==> src/rtl/alu_pkg.sv <==
// Shared ALU issue definitions: control codes, MIPS opcode/funct values,
// decode and issue-bundle types used by the issue stage and its decoder.
package alu_pkg;

    localparam int DATA_W = 32;
    localparam int RIDX_W = 5;
    localparam int CTRL_W = 4;
    localparam int OP_W   = 6;

    localparam logic [CTRL_W-1:0] ALU_AND = 4'b0000;
    localparam logic [CTRL_W-1:0] ALU_OR  = 4'b0001;
    localparam logic [CTRL_W-1:0] ALU_ADD = 4'b0010;
    localparam logic [CTRL_W-1:0] ALU_SUB = 4'b0110;
    localparam logic [CTRL_W-1:0] ALU_SLT = 4'b0111;
    localparam logic [CTRL_W-1:0] ALU_NOR = 4'b1100;
    localparam logic [CTRL_W-1:0] ALU_EQ  = 4'b1111;

    localparam logic [OP_W-1:0] OP_RTYPE = 6'h00;
    localparam logic [OP_W-1:0] OP_BEQ   = 6'h04;
    localparam logic [OP_W-1:0] OP_BNE   = 6'h05;
    localparam logic [OP_W-1:0] OP_ADDI  = 6'h08;
    localparam logic [OP_W-1:0] OP_ADDIU = 6'h09;
    localparam logic [OP_W-1:0] OP_SLTI  = 6'h0A;
    localparam logic [OP_W-1:0] OP_ANDI  = 6'h0C;
    localparam logic [OP_W-1:0] OP_ORI   = 6'h0D;

    localparam logic [OP_W-1:0] FN_ADD  = 6'h20;
    localparam logic [OP_W-1:0] FN_ADDU = 6'h21;
    localparam logic [OP_W-1:0] FN_SUB  = 6'h22;
    localparam logic [OP_W-1:0] FN_SUBU = 6'h23;
    localparam logic [OP_W-1:0] FN_AND  = 6'h24;
    localparam logic [OP_W-1:0] FN_OR   = 6'h25;
    localparam logic [OP_W-1:0] FN_NOR  = 6'h27;
    localparam logic [OP_W-1:0] FN_SLT  = 6'h2A;

    typedef enum logic [1:0] {
        DEST_NONE = 2'd0,
        DEST_RD   = 2'd1,
        DEST_RT   = 2'd2
    } dest_sel_t;

    typedef struct packed {
        logic [CTRL_W-1:0] alu_ctrl;
        logic              imm_sel;
        logic              ext_sign;
        dest_sel_t         dest_sel;
        logic              trap;
        logic              is_branch;
        logic              branch_ne;
        logic              illegal;
    } dec_t;

    typedef struct packed {
        logic [DATA_W-1:0] a;
        logic [DATA_W-1:0] b;
        logic [CTRL_W-1:0] ctrl;
        logic [RIDX_W-1:0] dest;
        logic              trap;
        logic              is_branch;
        logic              branch_ne;
        logic              illegal;
    } issue_t;

    function automatic logic [DATA_W-1:0] ext_imm(
        input logic [15:0] imm,
        input logic        sign
    );
        return sign ? {{(DATA_W-16){imm[15]}}, imm}
                    : {{(DATA_W-16){1'b0}}, imm};
    endfunction

endpackage

==> src/rtl/alu_op_decode.sv <==
// Combinational MIPS opcode/funct decoder producing ALU control fields.
// Ports: instr (32-bit instruction word) -> dec (decoded control bundle).
module alu_op_decode
    import alu_pkg::*;
(
    input  logic [31:0] instr,
    output dec_t        dec
);

    logic [OP_W-1:0] opcode;
    logic [OP_W-1:0] funct;

    assign opcode = instr[31:26];
    assign funct  = instr[5:0];

    logic unused_instr_bits;
    assign unused_instr_bits = ^instr[25:6];

    always_comb begin
        dec          = '0;
        dec.alu_ctrl = ALU_ADD;
        dec.dest_sel = DEST_NONE;
        unique case (1'b1)
            opcode == OP_RTYPE: begin
                dec.dest_sel = DEST_RD;
                case (funct)
                    FN_ADD:  begin dec.alu_ctrl = ALU_ADD; dec.trap = 1'b1; end
                    FN_ADDU: dec.alu_ctrl = ALU_ADD;
                    FN_SUB:  begin dec.alu_ctrl = ALU_SUB; dec.trap = 1'b1; end
                    FN_SUBU: dec.alu_ctrl = ALU_SUB;
                    FN_AND:  dec.alu_ctrl = ALU_AND;
                    FN_OR:   dec.alu_ctrl = ALU_OR;
                    FN_NOR:  dec.alu_ctrl = ALU_NOR;
                    FN_SLT:  dec.alu_ctrl = ALU_SLT;
                    default: begin
                        dec.illegal  = 1'b1;
                        dec.dest_sel = DEST_NONE;
                    end
                endcase
            end
            opcode == OP_ADDI: begin
                dec.imm_sel  = 1'b1;
                dec.ext_sign = 1'b1;
                dec.dest_sel = DEST_RT;
                dec.trap     = 1'b1;
            end
            opcode == OP_ADDIU: begin
                dec.imm_sel  = 1'b1;
                dec.ext_sign = 1'b1;
                dec.dest_sel = DEST_RT;
            end
            opcode == OP_SLTI: begin
                dec.alu_ctrl = ALU_SLT;
                dec.imm_sel  = 1'b1;
                dec.ext_sign = 1'b1;
                dec.dest_sel = DEST_RT;
            end
            opcode == OP_ANDI: begin
                dec.alu_ctrl = ALU_AND;
                dec.imm_sel  = 1'b1;
                dec.dest_sel = DEST_RT;
            end
            opcode == OP_ORI: begin
                dec.alu_ctrl = ALU_OR;
                dec.imm_sel  = 1'b1;
                dec.dest_sel = DEST_RT;
            end
            opcode == OP_BEQ: begin
                dec.alu_ctrl  = ALU_EQ;
                dec.is_branch = 1'b1;
            end
            opcode == OP_BNE: begin
                dec.alu_ctrl  = ALU_EQ;
                dec.is_branch = 1'b1;
                dec.branch_ne = 1'b1;
            end
            default: dec.illegal = 1'b1;
        endcase
    end

endmodule

==> src/rtl/alu_issue_stage.sv <==
// ALU issue stage: decodes register-read bundles and holds them in a
// main+skid buffer driving ALU operands/control on a valid/ready handshake.
// Ports: clk, rst, flush; in_* upstream handshake and data;
// out_valid/out_ready downstream handshake; A_in, B_in, ALU_ctrl, dest_reg,
// ovf_trap_en, is_branch, branch_ne, illegal registered bundle fields.
module alu_issue_stage
    import alu_pkg::*;
#(
    parameter int XLEN   = 32,
    parameter int REG_AW = 5
) (
    input  logic              clk,
    input  logic              rst,
    input  logic              flush,
    input  logic              in_valid,
    output logic              in_ready,
    input  logic [31:0]       in_instr,
    input  logic [XLEN-1:0]   in_rs_data,
    input  logic [XLEN-1:0]   in_rt_data,
    output logic              out_valid,
    input  logic              out_ready,
    output logic [XLEN-1:0]   A_in,
    output logic [XLEN-1:0]   B_in,
    output logic [3:0]        ALU_ctrl,
    output logic [REG_AW-1:0] dest_reg,
    output logic              ovf_trap_en,
    output logic              is_branch,
    output logic              branch_ne,
    output logic              illegal
);

    dec_t   dec;
    issue_t in_b;
    issue_t main_q;
    issue_t skid_q;
    logic   main_valid;
    logic   skid_valid;
    logic   accept;
    logic   consume;

    alu_op_decode u_dec (
        .instr (in_instr),
        .dec   (dec)
    );

    always_comb begin
        in_b           = '0;
        in_b.a         = in_rs_data;
        in_b.b         = dec.imm_sel
                       ? ext_imm(in_instr[15:0], dec.ext_sign)
                       : in_rt_data;
        in_b.ctrl      = dec.alu_ctrl;
        in_b.trap      = dec.trap;
        in_b.is_branch = dec.is_branch;
        in_b.branch_ne = dec.branch_ne;
        in_b.illegal   = dec.illegal;
        case (dec.dest_sel)
            DEST_RD: in_b.dest = in_instr[15:11];
            DEST_RT: in_b.dest = in_instr[20:16];
            default: in_b.dest = '0;
        endcase
    end

    // in_ready is a pure function of a flop, so there is no
    // combinational path from out_ready back to in_ready.
    assign in_ready = !skid_valid;
    assign accept   = in_valid && in_ready;
    assign consume  = main_valid && out_ready;

    always_ff @(posedge clk) begin
        if (rst) begin
            main_valid <= 1'b0;
            skid_valid <= 1'b0;
            main_q     <= '0;
            skid_q     <= '0;
        end else if (flush) begin
            main_valid <= 1'b0;
            skid_valid <= 1'b0;
        end else if (!main_valid || consume) begin
            // Main frees up: refill from skid first to keep FIFO order.
            if (skid_valid) begin
                main_q     <= skid_q;
                main_valid <= 1'b1;
                skid_valid <= 1'b0;
            end else if (accept) begin
                main_q     <= in_b;
                main_valid <= 1'b1;
            end else begin
                main_valid <= 1'b0;
            end
        end else if (accept) begin
            skid_q     <= in_b;
            skid_valid <= 1'b1;
        end
    end

    assign out_valid   = main_valid;
    assign A_in        = main_q.a;
    assign B_in        = main_q.b;
    assign ALU_ctrl    = main_q.ctrl;
    assign dest_reg    = main_q.dest;
    assign ovf_trap_en = main_q.trap;
    assign is_branch   = main_q.is_branch;
    assign branch_ne   = main_q.branch_ne;
    assign illegal     = main_q.illegal;

endmodule

==> config.mk <==
export PLATFORM = ihp-sg13g2
export DESIGN_NAME = alu_issue_stage
export DESIGN_NICKNAME = d
export VERILOG_FILES = /design/src/rtl/alu_pkg.sv /design/src/rtl/alu_op_decode.sv /design/src/rtl/alu_issue_stage.sv
export SDC_FILE = /design/constraint.sdc
export NUM_CORES = 1
export LEC_CHECK = 0
export BUFFER_PORTS_ARGS = -buffer_cell sg13g2_buf_1
export CORE_AREA = 24 24 229 232
export DETAILED_ROUTE_END_ITERATION = 8
export DIE_AREA = 0 0 253 256
export GPL_ROUTABILITY_DRIVEN = 1
export PLACE_DENSITY = 0.54
export SYNTH_ARGS = -nofsm -noshare
export SYNTH_HDL_FRONTEND = slang
export SYNTH_SLANG_ARGS = --single-unit
==> constraint.sdc <==
create_clock -name clk -period 2.1 [get_ports clk]
set_input_delay 0.525 -clock clk [delete_from_list [all_inputs] [get_ports clk]]
set_output_delay 0.525 -clock clk [all_outputs]
set_load 0.05 [all_outputs]
After elaboration in Yosys (flattened, before gate mapping). Cells that the tools add are included.

Flip-flop bits (word level): 156. Output and inout bits: 79. Word-level logic and storage cells: 74.

Equal/unequal tests: 17. Muxes and demuxes: 19. Bitwise operators: 2. Reductions and logical operators: 18.

Operators with widths (number): two-way mux 77 bit (2); two-way mux 32 bit (2); equality test 6 bit, second input constant (8); one-hot mux 4 bit (5 select lines) (2); equality test 6 x 4 -> 1 bit, second input constant (5); equality test 6 x 3 -> 1 bit, second input constant (2); one-hot mux 5 bit (2 select lines) (1); two-way mux 1 bit (9); OR reduction 2 bit (4); OR reduction 8 bit (1); OR reduction 7 bit (1); logical NOT 6 bit (1); AND reduction 3 bit (2); OR reduction 3 bit (2); OR reduction 5 bit (1); one-hot mux 1 bit (2 select lines) (2); one-hot mux 2 bit (2 select lines) (1); equality test 2 x 1 -> 1 bit, second input constant (1); equality test 2 bit, second input constant (1); logical AND 1 bit (2); logical NOT 1 bit (2); inverter 1 bit (2); nonzero test 2 bit (1); logical OR 1 bit (1).

Longest topological paths before layout. Gate-level depths: netlist of the first run.

Word-level depth: 8. Depth in mapped cells: 9.

By module. Synthesis of the first run repeated with hierarchy kept, for this count alone.

Cell total of the unflattened synthesis: 893. Area, all modules: 15821.5 µm².

By module, submodules not included: alu_issue_stage (times used 1, cells each 842, area an instance 15302.6 µm²); alu_op_decode (times used 1, cells each 51, area an instance 518.8 µm²).

Worst setup path after synthesis of the first run. No wires, ideal clock.

Path kind: input to register. From: input port in_instr[26]. To: register main_q, in the netlist B_in[13]. Data arrival time: 1.333 ns. Setup slack: 0.641 ns. Cell stages on the path: 9. Buffers on the path: 4. Cell sequence: buf_8 > o21ai_1 > nand3_1 > buf_4 > buf_8 > buf_16 > mux2_1 > o21ai_1 > a21oi_1.

Cells in the longest elaborated chain, start to end: 6. Elaborated cells on any way between the ends: 10. Those cells by class: eq/ne: 5; mux: 4; reduce/logical: 1.

Ends and longest elaborated chain: start, declared (RTL line alu_issue_stage.sv:17) `input logic [31:0] in_instr,`; equality test 6 x 4 -> 1 bit (on tied branches); OR reduction 5 bit (no source line) *; two-way mux 1 bit * (RTL line alu_op_decode.sv:23) `unique case (1'b1)`; two-way mux 32 bit * (RTL line alu_issue_stage.sv:50) `? ext_imm(in_instr[15:0], dec.ext_sign)`; two-way mux 77 bit * (RTL line alu_issue_stage.sv:85) `end else if (accept) begin`; two-way mux 77 bit * (RTL line alu_issue_stage.sv:81) `if (skid_valid) begin`; end signal, assigned (RTL line alu_issue_stage.sv:82) `main_q <= skid_q;`; end signal, assigned (RTL line alu_issue_stage.sv:86) `main_q <= in_b;`; end, declared (RTL line alu_issue_stage.sv:34) `issue_t main_q;`.

Mark *: on every way between the ends. The rest lies on a longest branch, timed or not. The select of a mux whose other input is x is not followed. A chain may end at the register's enable or synchronous reset.

Worst setup path after layout of the first run.
From: register skid_valid. To: output port in_ready.

Cells in the longest elaborated chain, start to end: 1.

Ends and longest elaborated chain: start, declared (RTL line alu_issue_stage.sv:37) `logic skid_valid;`; start signal, assigned (RTL line alu_issue_stage.sv:73) `skid_valid <= 1'b0;`; start signal, assigned (RTL line alu_issue_stage.sv:78) `skid_valid <= 1'b0;`; start signal, assigned (RTL line alu_issue_stage.sv:84) `skid_valid <= 1'b0;`; logical NOT 1 bit (RTL line alu_issue_stage.sv:66) `assign in_ready = !skid_valid;`; end, declared (RTL line alu_issue_stage.sv:16) `output logic in_ready,`.

Every way passes these cells.

==> results.md, run 1 <==
* Clk buf depth at 3
* Hold path start: B_in[19]
* GRT Residual Overflow at 0
* DP Area at 0.0171 mm²
* Maxcap violations at 0
* Layout Cell Area excl Fill at 0.0186 mm²
* Final period utilization at 80.6%
* Drt drc at 0
* IO Pins at 180
* Worst-Margin Slew at 372 ps
* Static Leakage at 1520 nW
* Pins over their fanout limit at 1
* Number of global-route vias before repair at 7540
* Post-Syn Instances at 890
* Clock Pin Slew Worst Setup and Hold Paths at 30 ps
* Peak supply drop at 0.00662 V
* Overall routing resource usage at 6.86%
* Initial antenna violation count at 0
* Die Width at 253 µm
* Vias at 7000
* Worst setup path start: skid_valid
* Largest net degree at the start of global routing at 17
* Setup TNS at 0 ps
* Initial Util at 34.8%
* Die footprint at 0.0648 mm²
* Yosys cell types at 31
* Worst endpoint required time at 1570 ps
* Routed vias/inst at 5.34
* Startpoint types: register
* Synth Warn # at 1
* Nets at 1411
* Routed Antenna Nets at 0
* Core area at 0.0418 mm²
* Slew headroom at 85.2%
* Switch share at 18.2%
* Worst Path Buf+Inv at 3
* Clock skew at 3.49 ps
* Final hold vios at 0
* Final Core Density at 44.5%
* Tapcells at 0
* Mean area per synthesized cell at 16.3 µm²
* Final setup violation count at 0
* Kind of critical path: reg -> out
* Final worst path period need at 1690 ps
* Clock share of power at 41.0%
* Crit-path slowest cell: buf_1
* CP cell instances: buf_2, inv_1, buf_1
* Crit path max fanout at 8
* Total CTS buffers at 49
* CTS H-tree lvls at 5
* DR WL/cell at 25.3 µm
* RSZ-0062 raised after global routing: no
* HPWL after detailed placement at 26400 µm
* Gpl congestion at 0.540
* Layout cell share with drive strength beyond 1 at 5.56%
* Slew Viols, Final at 0
* Drt first pass iters at 4
* Largest stage delay on the critical path at 260 ps
* Row Count at 54
* Worst setup EP type: primary output
* Most flops, register: skid_q
* Inserted Diodes at 0
* Top delay family on crit path: buffers and inverters
* Area growth, synth to finish at 28.0%
* Register area share after synthesis at 52.5%
* Comb pwr share at 7.2%
* Yosys reg bits at 156
* Finished Layout Cells at 1312
* Crit Reg-Reg Startpoint: skid_valid
* Critical Path AT at 1170 ps
* Final total power at 8.05 mW
* Initial DRC count at 349
* Power per Cell Area at 432 mW/mm²
* Port bufs at 174
* CTS Sinks at 156
* Internal at 6.59 mW
* Post-Place Cells at 1259
* WL final at 33200 µm
* CTS Hold Bufs at 0
* Outcome: finished, violations left
* CTS tree: done
* Worst-Skew Late Latency at 370 ps
* Max frequency at 591 MHz
* Max FFs per register at 77
* Chip height at 256 µm
* Hold crit path type: reg -> reg
* Net Sw Power at 1.46 mW
* First-pass GRT wire length at 51300 µm
* Mapped cell area at 0.0145 mm²
* Post-CTS setup buffers at 0
* Power share of the sequential group at 51.9%
* Failing checks: max-fanout violations
* Clock root buffer: buf_8
* CTS resizes at 0
[Yosys cell counts (all sizes together)]
| master | instances | area, µm² |
|---|---|---|
| nand3 | 8 | 72.6 |
| nor4 | 3 | 32.7 |
| inv | 21 | 114 |
| nand4 | 2 | 21.8 |
| nor2b | 10 | 90.7 |
| or2 | 2 | 18.1 |
| nand2 | 130 | 943 |
| mux2 | 50 | 907 |
| a21oi | 136 | 1240 |
| and4 | 3 | 43.5 |
| a21o | 1 | 12.7 |
| dfrbpq | 156 | 7640 |
| and2 | 5 | 45.4 |
| nor2 | 106 | 773 |
| nor3 | 58 | 533 |
| tiehi | 1 | 7.26 |
| and3 | 1 | 12.7 |
| a221oi | 21 | 305 |
| nand3b | 1 | 12.7 |
| nand2b | 6 | 54.4 |
| buf | 85 | 816 |
| a22oi | 11 | 119 |
| o21ai | 56 | 508 |
| or3 | 17 | 216 |
[through the flow]
step / hold WS (ps) / setup WS (ps)
after floorplan: 274 / 641
after global placement: 286 / 279
after detailed placement: 290 / 253
after CTS: 297 / 360
after global routing: 308 / 263
final: 294 / 408
[power groups by stage]
stage | combinational, mW | sequential, mW | clock (mW)
floorplan | 0.266 | 4.34 | 0
global placement | 0.579 | 4.21 | 0
detailed placement | 0.580 | 4.21 | 0
CTS | 0.583 | 4.18 | 3.37
global route | 0.643 | 4.18 | 3.50
finish | 0.576 | 4.17 | 3.30
[per-layer routing]
layer / routed length [µm] / vias up / track usage, %
Metal1: - / 3874 / -
Metal2: 17700 / 3084 / 16.5
Metal3: 15400 / 40 / 11.4
Metal4: 159 / 2 / 0
Metal5: 10 / - / 0
[worst paths after layout]
path | to | slack [ps] | cells after the start
worst max-delay path | in_ready | 410 | 3
worst min-delay path | B_in[19] | 290 | 2
worst max register to register | B_in[8] | 670 | 7
worst min register to register | B_in[19] | 290 | 2
[placed cells by master, fill, tap and decap left out, drive strengths merged]
cell type | synthesis | layout
buf | 85 | 348
dfrbpq | 156 | 156
tiehi | 1 | 156
a21oi | 136 | 136
nand2 | 130 | 130
nor2 | 106 | 106
nor3 | 58 | 58
o21ai | 56 | 56
mux2 | 50 | 50
inv | 21 | 25
a221oi | 21 | 21
or3 | 17 | 17
a22oi | 11 | 11
nor2b | 10 | 10
nand3 | 8 | 8
nand2b | 6 | 6
and2 | 5 | 5
and4 | 3 | 3
nor4 | 3 | 3
nand4 | 2 | 2
or2 | 2 | 2
and3 | 1 | 1
nand3b | 1 | 1
a21o | 1 | 1
[worst register-to-register path: stages (launching register included)]
cell and delay (ps):
dfrbpq_1 220, buf_2 180, buf_1 210, buf_1 250
buf_1 220, a21oi_1 100, o21ai_1 50, a21oi_1 70
[cell families after synthesis]
group | share of synthesized area [%]
AO/OA/AOI/OAI | 15.1
AND/OR/NAND/NOR | 19.7
flip-flops | 52.5
buffers and inverters | 6.40
multiplexers | 6.24
other | 0.0499
[cell type report]
type                       instances  area, µm²
sequential                       156       7640
clock inverter                     4       21.8
fill                            2645      23200
clock buffer                      49       1500
multi-input combinational        627       5970
timing repair buffer             299       2240
tie                              156       1130
inverter                          21        114
No activity file was read; power rests on OpenSTA's default activity.
==> run 2, diff against run 1 <==
- PLACE_DENSITY: 0.54 -> 0.56
- clock period: 2.1 -> 1.5 ns (I/O delays scaled with it)
==> results.md, run 2 (synthesis results as in run 1) <==
* GRT Residual Overflow at 0
* Die footprint at 0.0648 mm²
* Layout Cell Area excl Fill at 0.0191 mm²
* Setup TNS at 0 ps
* Most flops, register: skid_q
* Power per Cell Area at 594 mW/mm²
* Static Leakage at 1510 nW
* Clock Pin Slew Worst Setup and Hold Paths at 30 ps
* Worst setup EP type: primary output
* CTS H-tree lvls at 5
* Tapcells at 0
* Row Count at 54
* Maxcap violations at 0
* Max frequency at 743 MHz
* Worst-Margin Slew at 283 ps
* Fin Hold WS at 185 ps
* Total CTS buffers at 49
* Layout cell share with drive strength beyond 1 at 7.81%
* Peak supply drop at 0.0114 V
* IO Pins at 180
* Chip height at 256 µm
* Initial Util at 34.8%
* Gpl congestion at 0.537
* Most frequent cells in the layout: buf_1, tiehi, dfrbpq_1
* Crit path max fanout at 7
* Hold crit path type: in -> reg
* RSZ-0062 raised after global routing: no
* Startpoint types: register
* First-pass GRT wire length at 51600 µm
* DR WL/cell at 25.0 µm
* Pins over their fanout limit at 1
* Failing checks: max-fanout violations
* Inserted Diodes at 0
* Routed vias/inst at 5.32
* Largest net degree at the start of global routing at 17
* Initial antenna violation count at 0
* Routed Antenna Nets at 0
* Area growth, synth to finish at 31.0%
* HPWL after detailed placement at 26300 µm
* Final worst path period need at 1350 ps
* WL final at 33300 µm
* CTS tree: done
* Port bufs at 174
* Initial DRC count at 312
* Kind of critical path: reg -> out
* DP Area at 0.0175 mm²
* CTS Sinks at 156
* Slew headroom at 88.7%
* Critical Path AT at 970 ps
* Worst endpoint required time at 1120 ps
* Die Width at 253 µm
* Drt drc at 0
* Final hold vios at 0
* Number of global-route vias before repair at 7715
* Max FFs per register at 77
* Drt first pass iters at 4
* CTS Hold Bufs at 0
* Vias at 7088
* Core area at 0.0418 mm²
* Clock skew at 8.48 ps
* Slew Viols, Final at 0
* Worst-Skew Late Latency at 370 ps
* Final period utilization at 89.8%
* Nets at 1431
* Outcome: finished, violations left
* Overall routing resource usage at 6.86%
* Clk buf depth at 3
* Final setup violation count at 0
* Most common cell after layout, fill and taps aside: buf_1
* Clock root buffer: buf_8
* Final total power at 11.3 mW
run 2: cell count changes in the layout (fill, tap and decap cells not counted), sizes merged:
cell  change
buf      +20
run 2: where the power goes:
part           switching, mW  internal [mW]
Combinational          0.566          0.284
Clock                   1.45           3.17
Sequential            0.0393           5.80
run 2: timing repair:
| item | 4_1_cts | 5_1_grt |
|---|---|---|
| setup buffers | 0 | 0 |
| setup endpoints to repair | 1 | 1 |
| cloned | 0 | 0 |
| pin swaps | 0 | 0 |
| gates resized for setup | 2 | 2 |
run 2: critical path: stages (launching register included):
cell and delay, ps:
dfrbpq_2 230, buf_2 120, inv_2 90, buf_4 150
run 2: worst paths after layout:
check	from	end	slack [ps]	depth (start not counted)
worst max-delay path	skid_valid	in_ready	150	3
worst min-delay path	in_rs_data[2]	skid_q[47]	190	3
worst max register to register	skid_valid	skid_q[36]	220	8
worst min register to register	B_in[23]	B_in[23]	290	2
run 2: stage by stage:
step                      std cells  setup slack (ps)  utilization, %
after floorplan                1045               191               -
after global placement         1279              9.61            41.9
after detailed placement       1279             -4.44            41.9
after CTS                      1332              20.3            45.6
after global routing           1332              48.2            45.6
final                          1332               153            45.6
run 2: per-layer routing:
layer   vias to the layer above  GRT usage (%)  share of wire, %  wire length [µm]
Metal5                        -              0                 0                 0
Metal4                        0         0.0337              0.86               286
Metal3                       27           11.5                47             15600
Metal2                     3159           16.5                52             17400
Metal1                     3902              -                 -                 -
run 2: final cells by class:
type | count | area (µm²)
inverter | 21 | 116
timing repair buffer | 319 | 2680
tie | 156 | 1130
fill | 2568 | 22800
clock inverter | 4 | 21.8
sequential | 156 | 7640
multi-input combinational | 627 | 5970
clock buffer | 49 | 1500
